**config.mk**
```make
export PLATFORM = asap7
export DESIGN_NAME = add32_ser
export DESIGN_NICKNAME = d
export VERILOG_FILES = /design/src/rtl/add_pkg.sv /design/src/rtl/add32_ser_add8.sv /design/src/rtl/add32_ser.sv
export SDC_FILE = /design/constraint.sdc
export NUM_CORES = 1
export LEC_CHECK = 0
export BUFFER_PORTS_ARGS = -buffer_cell BUFx2_ASAP7_75t_R
export CORE_MARGIN = 1
export CORE_UTILIZATION = 35
export CORNER = TC
export DETAILED_ROUTE_END_ITERATION = 6
export PLACE_DENSITY = 0.55
export SLEW_MARGIN = 0
export SYNTH_ARGS = -nofsm -noshare
export SYNTH_HDL_FRONTEND = slang
export SYNTH_SLANG_ARGS = --single-unit
```
**constraint.sdc**
```tcl
# times in ps, capacitances in fF
create_clock -name clk -period 470 [get_ports clk]
set_clock_uncertainty 20 [all_clocks]
set_input_delay 94 -clock clk [delete_from_list [all_inputs] [get_ports clk]]
set_output_delay 94 -clock clk [all_outputs]
set_load 2 [all_outputs]
```
**src/rtl/add_pkg.sv**
```systemverilog
// Shared definitions for the byte-serial adder: FSM state encodings, the
// default operand width in bytes and the byte-counter width helper.
package add_pkg;

  localparam int ADD_NBYTES_DEF = 4;

  typedef enum logic [1:0] {
    ST_IDLE = 2'd0,
    ST_RUN  = 2'd1,
    ST_DONE = 2'd2
  } add_state_e;

  // Counter needs at least one bit even for a single-byte operand.
  function automatic int cnt_width(input int nbytes);
    return (nbytes > 1) ? $clog2(nbytes) : 1;
  endfunction

endpackage

```
**src/rtl/add32_ser_add8.sv**
```systemverilog
// Existing 8-bit ripple adder used for one byte per cycle by add32_ser.
module add8 (
  output logic [7:0] SUM,
  output logic       cout,
  input  logic [7:0] A,
  input  logic [7:0] B,
  input  logic       cin
);

  assign {cout, SUM} = {1'b0, A} + {1'b0, B} + {8'h00, cin};

endmodule

```
**src/rtl/add32_ser.sv**
```systemverilog
// Byte-serial adder: latches operands on start, adds one byte per cycle
// through a single add8, then pulses done with {cout,sum} = a+b+cin.
module add32_ser
  import add_pkg::*;
#(
  parameter int NBYTES = ADD_NBYTES_DEF
) (
  input  logic              clk,
  input  logic              rst_n,
  input  logic              start,
  input  logic [8*NBYTES-1:0] a,
  input  logic [8*NBYTES-1:0] b,
  input  logic              cin,
  output logic              busy,
  output logic              done,
  output logic [8*NBYTES-1:0] sum,
  output logic              cout
);

  localparam int W  = 8 * NBYTES;
  localparam int CW = cnt_width(NBYTES);
  localparam logic [CW-1:0] CNT_LAST = CW'(NBYTES - 1);

  add_state_e     state_q, state_d;
  logic [CW-1:0]  cnt_q, cnt_d;
  logic           carry_q, carry_d;
  logic [W-1:0]   a_q, a_d;
  logic [W-1:0]   b_q, b_d;
  logic [W-1:0]   sum_q, sum_d;
  logic           cout_q, cout_d;
  logic           busy_q, busy_d;
  logic           done_q, done_d;

  logic [7:0]     byte_a_s;
  logic [7:0]     byte_b_s;
  logic [7:0]     byte_sum_s;
  logic           byte_co_s;

  // Byte lane selected by the counter; {cnt,000} is the bit offset of the lane.
  assign byte_a_s = a_q[{cnt_q, 3'b000} +: 8];
  assign byte_b_s = b_q[{cnt_q, 3'b000} +: 8];

  add8 u_add8 (
    .SUM  (byte_sum_s),
    .cout (byte_co_s),
    .A    (byte_a_s),
    .B    (byte_b_s),
    .cin  (carry_q)
  );

  // Next-state, datapath updates and registered status decode.
  always_comb begin
    state_d = state_q;
    cnt_d   = cnt_q;
    carry_d = carry_q;
    a_d     = a_q;
    b_d     = b_q;
    sum_d   = sum_q;
    cout_d  = cout_q;

    case (state_q)
      ST_IDLE: begin
        if (start) begin
          a_d     = a;
          b_d     = b;
          carry_d = cin;
          cnt_d   = {CW{1'b0}};
          state_d = ST_RUN;
        end else begin
          state_d = ST_IDLE;
        end
      end
      ST_RUN: begin
        sum_d[{cnt_q, 3'b000} +: 8] = byte_sum_s;
        carry_d = byte_co_s;
        if (cnt_q == CNT_LAST) begin
          cnt_d   = {CW{1'b0}};
          cout_d  = byte_co_s;
          state_d = ST_DONE;
        end else begin
          cnt_d   = cnt_q + CW'(1);
        end
      end
      ST_DONE: begin
        state_d = ST_IDLE;
      end
      default: begin
        state_d = ST_IDLE;
      end
    endcase

    // Status flops track the state we are entering, so they match a decode of state_q.
    busy_d = (state_d == ST_RUN) || (state_d == ST_DONE);
    done_d = (state_d == ST_DONE);
  end

  // State, operand and result registers.
  always_ff @(posedge clk or negedge rst_n) begin
    if (!rst_n) begin
      state_q <= ST_IDLE;
      cnt_q   <= {CW{1'b0}};
      carry_q <= 1'b0;
      a_q     <= {W{1'b0}};
      b_q     <= {W{1'b0}};
      sum_q   <= {W{1'b0}};
      cout_q  <= 1'b0;
      busy_q  <= 1'b0;
      done_q  <= 1'b0;
    end else begin
      state_q <= state_d;
      cnt_q   <= cnt_d;
      carry_q <= carry_d;
      a_q     <= a_d;
      b_q     <= b_d;
      sum_q   <= sum_d;
      cout_q  <= cout_d;
      busy_q  <= busy_d;
      done_q  <= done_d;
    end
  end

  assign busy = busy_q;
  assign done = done_q;
  assign sum  = sum_q;
  assign cout = cout_q;

endmodule

```
==> run metrics, run 1 <==
HP Class=primary input to async pin; post-placement cell count=~840; worst r2r path cells=13; Row Count=55; Port-buffer cells=approximately 100; cell taking the most area after synthesis=DFFASRHQNx1; Yosys top cell area share=approximately 50%; YS warnings=1; final std cells w/o fill=about 860; ys async rst share=100%; Hold Slack=approximately 21 ps; Post-synth top cells=103 x DFFASRHQNx1, 82 x AO21x1, 77 x NOR2x1; final setup vio count=0; Rel. slew slack=a little over half; RR Startpoint=cnt_q[0]; antenna cells=0; gpl congestion=approximately 0.54; internal reg-to-reg setup slack=~14 ps; max-slew violations=0; largest net degree at the start of global routing=53; die height=around 17 um; main flop type after synthesis=DFFASRHQNx1; vias in the first global route=approximately 4900; WL final=1640 um; Worst setup SP type=flip-flop; total clock sinks=slightly above 100; Via density=approximately 6; R2R Path End=sum[7]; # DRC=0; clk buf depth=2; crit end category=flip-flop; worst slew pin tran=between 150 and 200 ps; Layout Nets=around 820; flops & latches, synth=slightly above 100; Max Fanout on Critical Path=5; Synth Area per Inst=about 0.15 um^2; Worst Path Required=about 500 ps; largest family of logic cells by synthesized area=compound AO/OA/AOI/OAI gates; Root Driver=BUFx4; post-synthesis xor/xnor area fraction=2.28%; share of layout cells above drive strength 1=roughly a third; Synth-to-Final Area Change=21.4%; worst skew pair latency=approximately 68 ps; CTS Buf Count=9; top-count cell post-synth=DFFASRHQNx1; outcome=completed; Mapped Area=78.6 um^2; final core area utilization=between 40 and 50%; post-DP HPWL=1260 um; H-tree Lvls=3; total gr overflow=0; RSZ-0062 raised after global routing=true; register area share after synthesis=49.7%; Compound-Gate Fraction of Synth Area=roughly a fifth; post-DR wirelength/cell=about 1.9 um; Mapped Cells=about 540; I/O pin cnt=just over 100; Simple-Gate Fraction of Synth Area=between 10% and 20%; first-pass GRT wire length=approximately 2500 um; Tot GR Track Use=roughly 7%; Fin. Hold Viols=0; antenna viol nets, final=0; Max Fclk=2.19 GHz; kind of critical path=flip-flop to flip-flop; fin crit share=a little over nine tenths; Yosys cell types=35; CTS tree=built; Total Die Area=roughly 290 um^2; Core Area=roughly 220 um^2; DRT iter0 DRCs=118; Tmin final=456 ps; Synth area leaders=DFFASRHQNx1 50%, AO21x1 9.1%, NOR2x1 8.6%; Die Width=roughly 17 um; Starting Density=between 30% and 40%; DR vias=~5200; clock slew seen by the registers of the worst setup and hold paths=between 20 and 30 ps; max cap viols=0; adder-cell area share of the yosys netlist=under 10%; drt first pass iters=3; hold buffers post-CTS=0; Worst Path Arrival=486 ps
==> final cells by class <==
cell class / count / area [um^2]
tie cells: 103 / 4.51
flip-flops and latches: 103 / 39.0
clock buffers: 12 / 1.40
fillers: 1195 / 127
inverters: 58 / 2.57
clock inverters: 2 / 0.175
multi-input cells: 343 / 34.5
well taps: 110 / 3.21
repair buffers: 127 / 10.0
==> kinds of logic (layout without fill, tap and decap cells) <==
family,count (synthesis),in the layout
buf+inv,90,199
compound gates,149,149
other cells,1,103
flops,103,103
xor+xnor,11,11
fa+ha+maj,9,9
simple gates,174,174
==> what timing repair did <==
item | in CTS | in global routing
endpoints found under the setup margin | 0 | 8
endpoints found under the hold margin | 0 | 0
setup buffers | 0 | 8
gates resized for setup | 0 | 1
==> worst max-delay path, stage by stage (launching register included) <==
cell,delay (ps)
DFFASRHQNx1,80
BUFx6f,30
AND2x4,19
AO21x1,21
OR2x2,22
OA21x2,20
FAx1,36
INVx1,20
AND3x1,19
OR4x1,41
AOI211x1,24
OA31x2,34
XNOR2x1,26
AO21x2,26
==> sequential cells by signal, summed over array words and instances, names as in the netlist <==
signal   cells
a_q         32
b_q         32
busy         1
carry_q      1
cnt_q        2
cout         1
done         1
state_q      1
sum         32
==> layer usage <==
layer / up-vias / wire length, um / GRT usage [%]
M7: - / 0 / 0
M6: 0 / 0 / 0
M5: 0 / 49 / 2.09
M4: 54 / 127 / 2.21
M3: 248 / 758 / 13.5
M2: 2830 / 700 / 16.9
M1: 2028 / - / -
==> worst max-delay path by stage <==
stage | from | end | slack, ps
after global placement | cnt_q[0] | sum[7] | 21
after CTS | cnt_q[0] | sum[14] | 8
after detailed placement | cnt_q[0] | sum[14] | 15
after floorplan | cnt_q[0] | sum[7] | -11
after global routing | cnt_q[0] | sum[7] | -2
final | cnt_q[0] | sum[7] | 14
==> per-stage QoR <==
stage / setup TNS [ps] / setup slack [ps] / instance area, um^2
floorplan: -80.4 / -11.5 / 83.5
global placement: 0 / 21.3 / 93.0
detailed placement: 0 / 15.3 / 93.0
CTS: 0 / 8.42 / 94.6
global route: -2.35 / -1.58 / 95.4
finish: 0 / 14.3 / 95.4
==> cells in the final DEF (no fill, tap or decap), drive strengths merged <==
cell and instances:
AOI21 1, OR3 6, AND3 5, AO31 1
TIEHI 103, AND2 32, OR4 1, MAJ 7
OA211 13, OA31 1, DFFASRHQN 103, INV 60
NOR2 77, FA 2, OA21 23, OA221 1
OAI22 1, AO211 8, XNOR2 10, XOR2 1
AND4 2, NAND3 1, AOI211 1, NAND2 37
OR2 13, OAI21 7, AO21 92, BUF 139
Power of run 1 is left out: the tool's default activity adds up to more than one toggle a clock period on the data nets, which glitch-free logic cannot reach.
==> run 2: changes to the inputs <==
ABC_AREA = 1   (was not set)
CORE_MARGIN = not set   (was 1)
CTS_CLUSTER_SIZE = 40   (was not set)
PLACE_DENSITY = 0.54   (was 0.55)
==> run 2 against run 1 <==
Against the previous run:
- global-route usage down 0.11 points
- wire length up 0.12%
- final area up 1.7%
- sequential share of layout area down 0.68 points
- die area up 3.0%
- flip-flop and latch count unchanged
- final cell count up 2.8%
- critical path type unchanged
- critical endpoint is now sum[26]
==> run metrics, run 2 <==
outcome=completed; Synth-to-Final Area Change=19.4%; Worst path top cell family by delay=compound AO/OA/AOI/OAI gates; most frequent cells in the layout=153 x NOR2x1, 103 x DFFASRHQNx1, 103 x TIEHIx1; Root Driver=BUFx4; CTS tree=built; busiest grt layer=M2; hold buffers post-CTS=0 (unchanged); CP endpoint=sum[26]; Max Fclk=2.32 GHz (+5.9%); worst r2r path cells=10 (-3); most used cell, CP=FAx1; final core area utilization=42.3% (-0.66 points); Worst Path Required=500 ps (about the same); largest net degree at the start of global routing=66 (+25%); Total Die Area=297 um^2 (+3.0%); Row Count=56 (+1.8%); clk buf depth=2 (unchanged); RSZ-0062 raised after global routing=false; Worst Path Arrival=461 ps (-25 ps); vias in the first global route=5238 (+6.1%); Hold Slack=17.8 ps (-3.22 ps); kind of critical path=flip-flop to flip-flop; Post-synth top cells=153 x NOR2x1, 103 x DFFASRHQNx1, 78 x AO21x1; critical path buffer and inverter count=2 (unchanged); die height=17.2 um (+1.5%); Yosys top cell area share=48.0% (-1.6 points); fin crit share=91.6% (-5.4 points); CTS Buf Count=9 (unchanged); flops & latches, synth=103 (unchanged); ys async rst share=100% (unchanged); Fin. Hold Viols=0 (unchanged); Starting Density=35.4% (about the same); Tmin final=430 ps (-25.2 ps); max cap viols=0 (unchanged); antenna viol nets, final=0 (unchanged); antenna cells=0 (unchanged); RR Startpoint=cnt_q[0]; Max Fanout on Critical Path=6 (+1); final setup vio count=0 (unchanged); GRT M2 Usage=16.4% (-0.47 points); worst skew pair latency=69 ps (about the same); internal reg-to-reg setup slack=40 ps (+25 ps); Worst setup SP type=flip-flop; Slowest cell on crit path=DFFASRHQNx1; post-DP HPWL=1270 um (+1.3%); gpl congestion=0.539 (-0.92%); max-slew violations=0 (unchanged); total clock sinks=103 (unchanged); WL final=1640 um (+0.12%); total gr overflow=0 (unchanged); Synth Area per Inst=0.144 um^2 (-1.7%); Tot GR Track Use=6.95% (-0.11 points); crit end category=flip-flop; Via density=5.96 (-0.85%); Synth area leaders=DFFASRHQNx1 48%, NOR2x1 16%, AO21x1 8.4%; YS warnings=1 (unchanged); clock slew seen by the registers of the worst setup and hold paths=32 ps (+3 ps); # DRC=0 (unchanged); M3 Usage GRT=13.6% (+0.069 points); share of layout cells above drive strength 1=23.2% (-12 points); TNS Setup=0 ps (unchanged); Layout Nets=835 (+2.5%); WP depth=10 (-3); GRT M4 Usage=1.76% (-0.45 points); top-count cell post-synth=NOR2x1; CP cell instances=AND2x2 -> INVx1 -> OA22x2 -> OA211x2 -> FAx1 -> FAx1 -> BUFx3 -> XOR2x2 -> NAND2x1 -> OA21x2; I/O pin cnt=103 (unchanged); Mapped Area=81.3 um^2 (+3.4%); DRT iter0 DRCs=78 (-34%); drt first pass iters=4 (+1); Core Area=229 um^2 (+3.3%); Yosys cell types=33 (-5.7%); R2R Path End=sum[26]; post-CTS setup buffers=0 (unchanged); first-pass GRT wire length=2630 um (+3.5%); Rel. slew slack=53.4% (+0.84 points); DR vias=5259 (+1.9%); Mapped Cells=565 (+5.2%); post-DR wirelength/cell=1.86 um (-2.6%); cell taking the most area after synthesis=DFFASRHQNx1; H-tree Lvls=3 (unchanged); Die Width=17.2 um (+1.5%); register area share after synthesis=48.0% (-1.6 points); Critical Path Max Stage Delay=91 ps (+11 ps); Port-buffer cells=102 (unchanged); post_cts resized=0 (unchanged); most common cell after layout, fill and taps aside=NOR2x1; HP Class=primary input to async pin; main flop type after synthesis=DFFASRHQNx1; worst slew pin tran=149 ps (-2.68 ps); crit path launch=cnt_q[0]
[run 2: changes by cell type after synthesis, sizes merged, moves of 5 or more]
| cell | previous run | this run |
|---|---|---|
| XNOR2 | 10 | 4 |
| MAJ | 7 | 1 |
| AO211 | 8 | 0 |
| AO21 | 92 | 79 |
| OR2 | 13 | 0 |
| OA211 | 13 | 2 |
| AOI21 | 1 | 25 |
| NOR2 | 77 | 154 |
| XOR2 | 1 | 10 |
| AND2 | 32 | 7 |
| BUF | 32 | 27 |
| OAI21 | 7 | 30 |
| OA21 | 23 | 9 |
[run 2: cell type report]
cell class              count  area (um^2)
fillers                  1223          132
flip-flops and latches    103         39.0
multi-input cells         373         36.8
repair buffers            114         8.79
tie cells                 103         4.51
well taps                 112         3.27
inverters                  61         2.78
clock buffers              13         1.57
clock inverters             3        0.277
[run 2: per-stage QoR]
step	instances	setup slack, ps	area (um^2)
floorplan	667	33.9	85.7
global placement	866	44.3	95.2
detailed placement	866	41.3	95.2
CTS	882	38.0	97.0
global route	882	20.1	97.0
finish	882	39.5	97.0
[run 2: cell families after synthesis]
family                     synth area share [%]
AOI/OAI and AO/OA                          18.5
xor gates and xnor gates                   2.78
adders and majority gates                 0.664
buffers and inverters                      6.64
DFF                                        48.0
other                                    0.0538
and+or+nand+nor                            23.3
[run 2: routing by layer]
| layer | up-vias | wire (um) |
|---|---|---|
| M7 | - | 0 |
| M1 | 2070 | - |
| M4 | 56 | 94 |
| M3 | 208 | 792 |
| M6 | 0 | 0 |
| M2 | 2925 | 694 |
| M5 | 0 | 56 |
[run 2: how the worst min path moves through the flow]
stage              end  cells past startpoint
6_report        sum[7]                      1
5_1_grt        b_q[25]                      2
4_1_cts        b_q[25]                      2
3_5_place_dp   sum[31]                      3
3_3_place_gp   sum[13]                      3
2_1_floorplan   a_q[0]                      0
[run 2: worst reg2reg max path, stage delays in order, from the launching register on]
cell and delay [ps]:
DFFASRHQNx1 91, AND2x2 38, INVx1 21, OA22x2 31, OA211x2 38, FAx1 37, FAx1 34, BUFx3 30
XOR2x2 35, NAND2x1 14, OA21x2 25
Power of run 2 is left out for the same reason.
==> run 3: changes to the inputs <==
clock period = 380 ps   (was 470 ps; I/O delays follow)
==> run 3 against run 2 <==
Against the previous run:
- the flow now finishes with violations (setup timing)
- critical path type unchanged
- worst setup slack worse by 59 ps
- critical path depth rose by 1
- first-iteration DRC count is 24% higher
- maximum frequency rose by 7.9%
- wire length increased by 0.55%
- sequential share of layout area decreased by 1.8 points
- via count increased by 3.9%
- flip-flop and latch count is the same
- final area rose by 4.8%
- utilization increased by 2.0 points
- register-to-register slack got worse by 59 ps
==> run metrics, run 3 (synthesized netlist as in run 2, its figures left out) <==
fin crit share=105% (+13 points); outcome=complete, but fails checks; Tot GR Track Use=6.95% (about the same); worst skew pair latency=67 ps (-2 ps); I/O pin cnt=103 (unchanged); total clock sinks=103 (unchanged); largest net degree at the start of global routing=37 (-44%); WP depth=11 (+1); internal reg-to-reg setup slack=-19 ps (-59 ps); Critical Path Max Stage Delay=69 ps (-22 ps); first-pass GRT wire length=2650 um (+0.65%); Via density=5.85 (-1.9%); Synth-to-Final Area Change=25.1%; final setup vio count=26 (+26); clock slew seen by the registers of the worst setup and hold paths=29 ps (-3 ps); worst slew pin tran=127 ps (-21.7 ps); HP Class=primary input to flip-flop; final core area utilization=44.3% (+2.0 points); Slowest cell on crit path=DFFASRHQNx1; Fin. Hold Viols=0 (unchanged); Max Fclk=2.51 GHz (+7.9%); most common cell after layout, fill and taps aside=NOR2x1; Core Area=229 um^2 (unchanged); Worst Path Arrival=429 ps (-32 ps); drt first pass iters=3 (-1); DR WL M4=106 um (+13%); Max Fanout on Critical Path=6 (unchanged); DR vias=5463 (+3.9%); share of layout cells above drive strength 1=29.3% (+6.1 points); CTS tree=built; Row Count=56 (unchanged); Worst path top cell family by delay=compound AO/OA/AOI/OAI gates; total gr overflow=0 (unchanged); vias in the first global route=5310 (+1.4%); Worst Path Required=409 ps (-91 ps); Rel. slew slack=60.2% (+6.8 points); Die Width=17.2 um (unchanged); crit path launch=cnt_q[0]; kind of critical path=flip-flop to flip-flop; Starting Density=35.4% (unchanged); Total Die Area=297 um^2 (unchanged); die height=17.2 um (unchanged); Port-buffer cells=102 (unchanged); Multi-input gate area=37.3 um^2 (+1.3%); critical path buffer and inverter count=3 (+1); Tmin final=399 ps (-31.4 ps); R2R Path End=sum[18]; max-slew violations=0 (unchanged); CTS Buf Count=9 (unchanged); WL M2=691 um (-0.43%); Hold Startpoint=a[15]; Hold Path Sink=a_q[15]; antenna cells=0 (unchanged); RR Startpoint=cnt_q[0]; Fill cells=1245 (+1.8%); CP cell instances=BUFx6f -> NOR2x2 -> INVx2 -> OA22x2 -> OA211x2 -> FAx1 -> FAx1 -> BUFx3 -> XOR2x2 -> NAND2x1 -> OA21x2; Layout Nets=887 (+6.2%); H-tree Lvls=3 (unchanged); post-DP HPWL=1290 um (+1.3%); clk buf depth=2 (unchanged); WL final=1650 um (+0.55%); max cap viols=0 (unchanged); worst r2r path cells=11 (+1); antenna viol nets, final=0 (unchanged); post-DR wirelength/cell=1.76 um (-5.0%); DR top layer=M5; M3 routed WL=802 um (+1.3%); Worst setup SP type=flip-flop; # DRC=0 (unchanged); most used cell, CP=FAx1; failing checks=setup timing; Final WS setup=-19.1 ps (-58.6 ps); Root Driver=BUFx4; gpl congestion=0.527 (-2.3%); RSZ-0062 raised after global routing=true; crit end category=flip-flop; Worst Hold Depth=2; most frequent cells in the layout=150 x NOR2x1, 131 x BUFx2, 103 x DFFASRHQNx1, 103 x TIEHIx1, 78 x AO21x1; DRT iter0 DRCs=97 (+24%); sequential standard cell area=39.0 um^2 (unchanged)
==> run 3: changes by cell type in the layout (fill, tap and decap cells not counted), sizes merged <==
cell  before  now
BUF      127  180
INV       64   63
==> run 3: repair_timing <==
action | in CTS | in global routing
setup endpoints to repair | 30 | 30
endpoints found under the hold margin | 3 | 27
pin swaps | 5 | 4
setup buffers | 3 | 0
hold buffers | 1 | 27
resized for setup | 4 | 1
==> run 3: layout make-up <==
cell class | instances | share of cell area [%]
inverter | 61 | 2.80
sequential | 103 | 38.4
clock buffer | 14 | 1.59
clock inverter | 2 | 0.143
tap | 112 | 3.21
tie | 103 | 4.43
multi-input combinational | 373 | 36.7
timing repair buffer | 166 | 12.8
==> run 3: worst max path at each step <==
stage | end | slack, ps
finish | sum[18] | -19
floorplan | sum[14] | -40
global placement | sum[15] | -15
detailed placement | sum[23] | -23
CTS | sum[26] | -22
global route | sum[31] | -35
==> run 3: stage by stage <==
| step | std cells | setup WS, ps | area [um^2] | setup TNS, ps | hold WS [ps] |
|---|---|---|---|---|---|
| 6_report | 934 | -19.1 | 102 | -386 | 5.79 |
| 5_1_grt | 934 | -35.2 | 102 | -879 | 0.136 |
| 4_1_cts | 907 | -21.7 | 99.7 | -430 | 1.38 |
| 3_5_place_dp | 887 | -23.4 | 97.3 | -475 | 50.3 |
| 3_3_place_gp | 887 | -14.9 | 97.3 | -286 | 50.0 |
| 2_1_floorplan | 667 | -40.2 | 86.0 | -830 | 34.8 |
==> run 3: layer usage <==
metal,global-route usage [%],up-vias
M1,-,2174
M2,16.1,3004
M3,13.8,227
M4,2.17,58
M5,2.00,0
M6,0,0
M7,0,-
Power of run 3 is left out for the same reason.
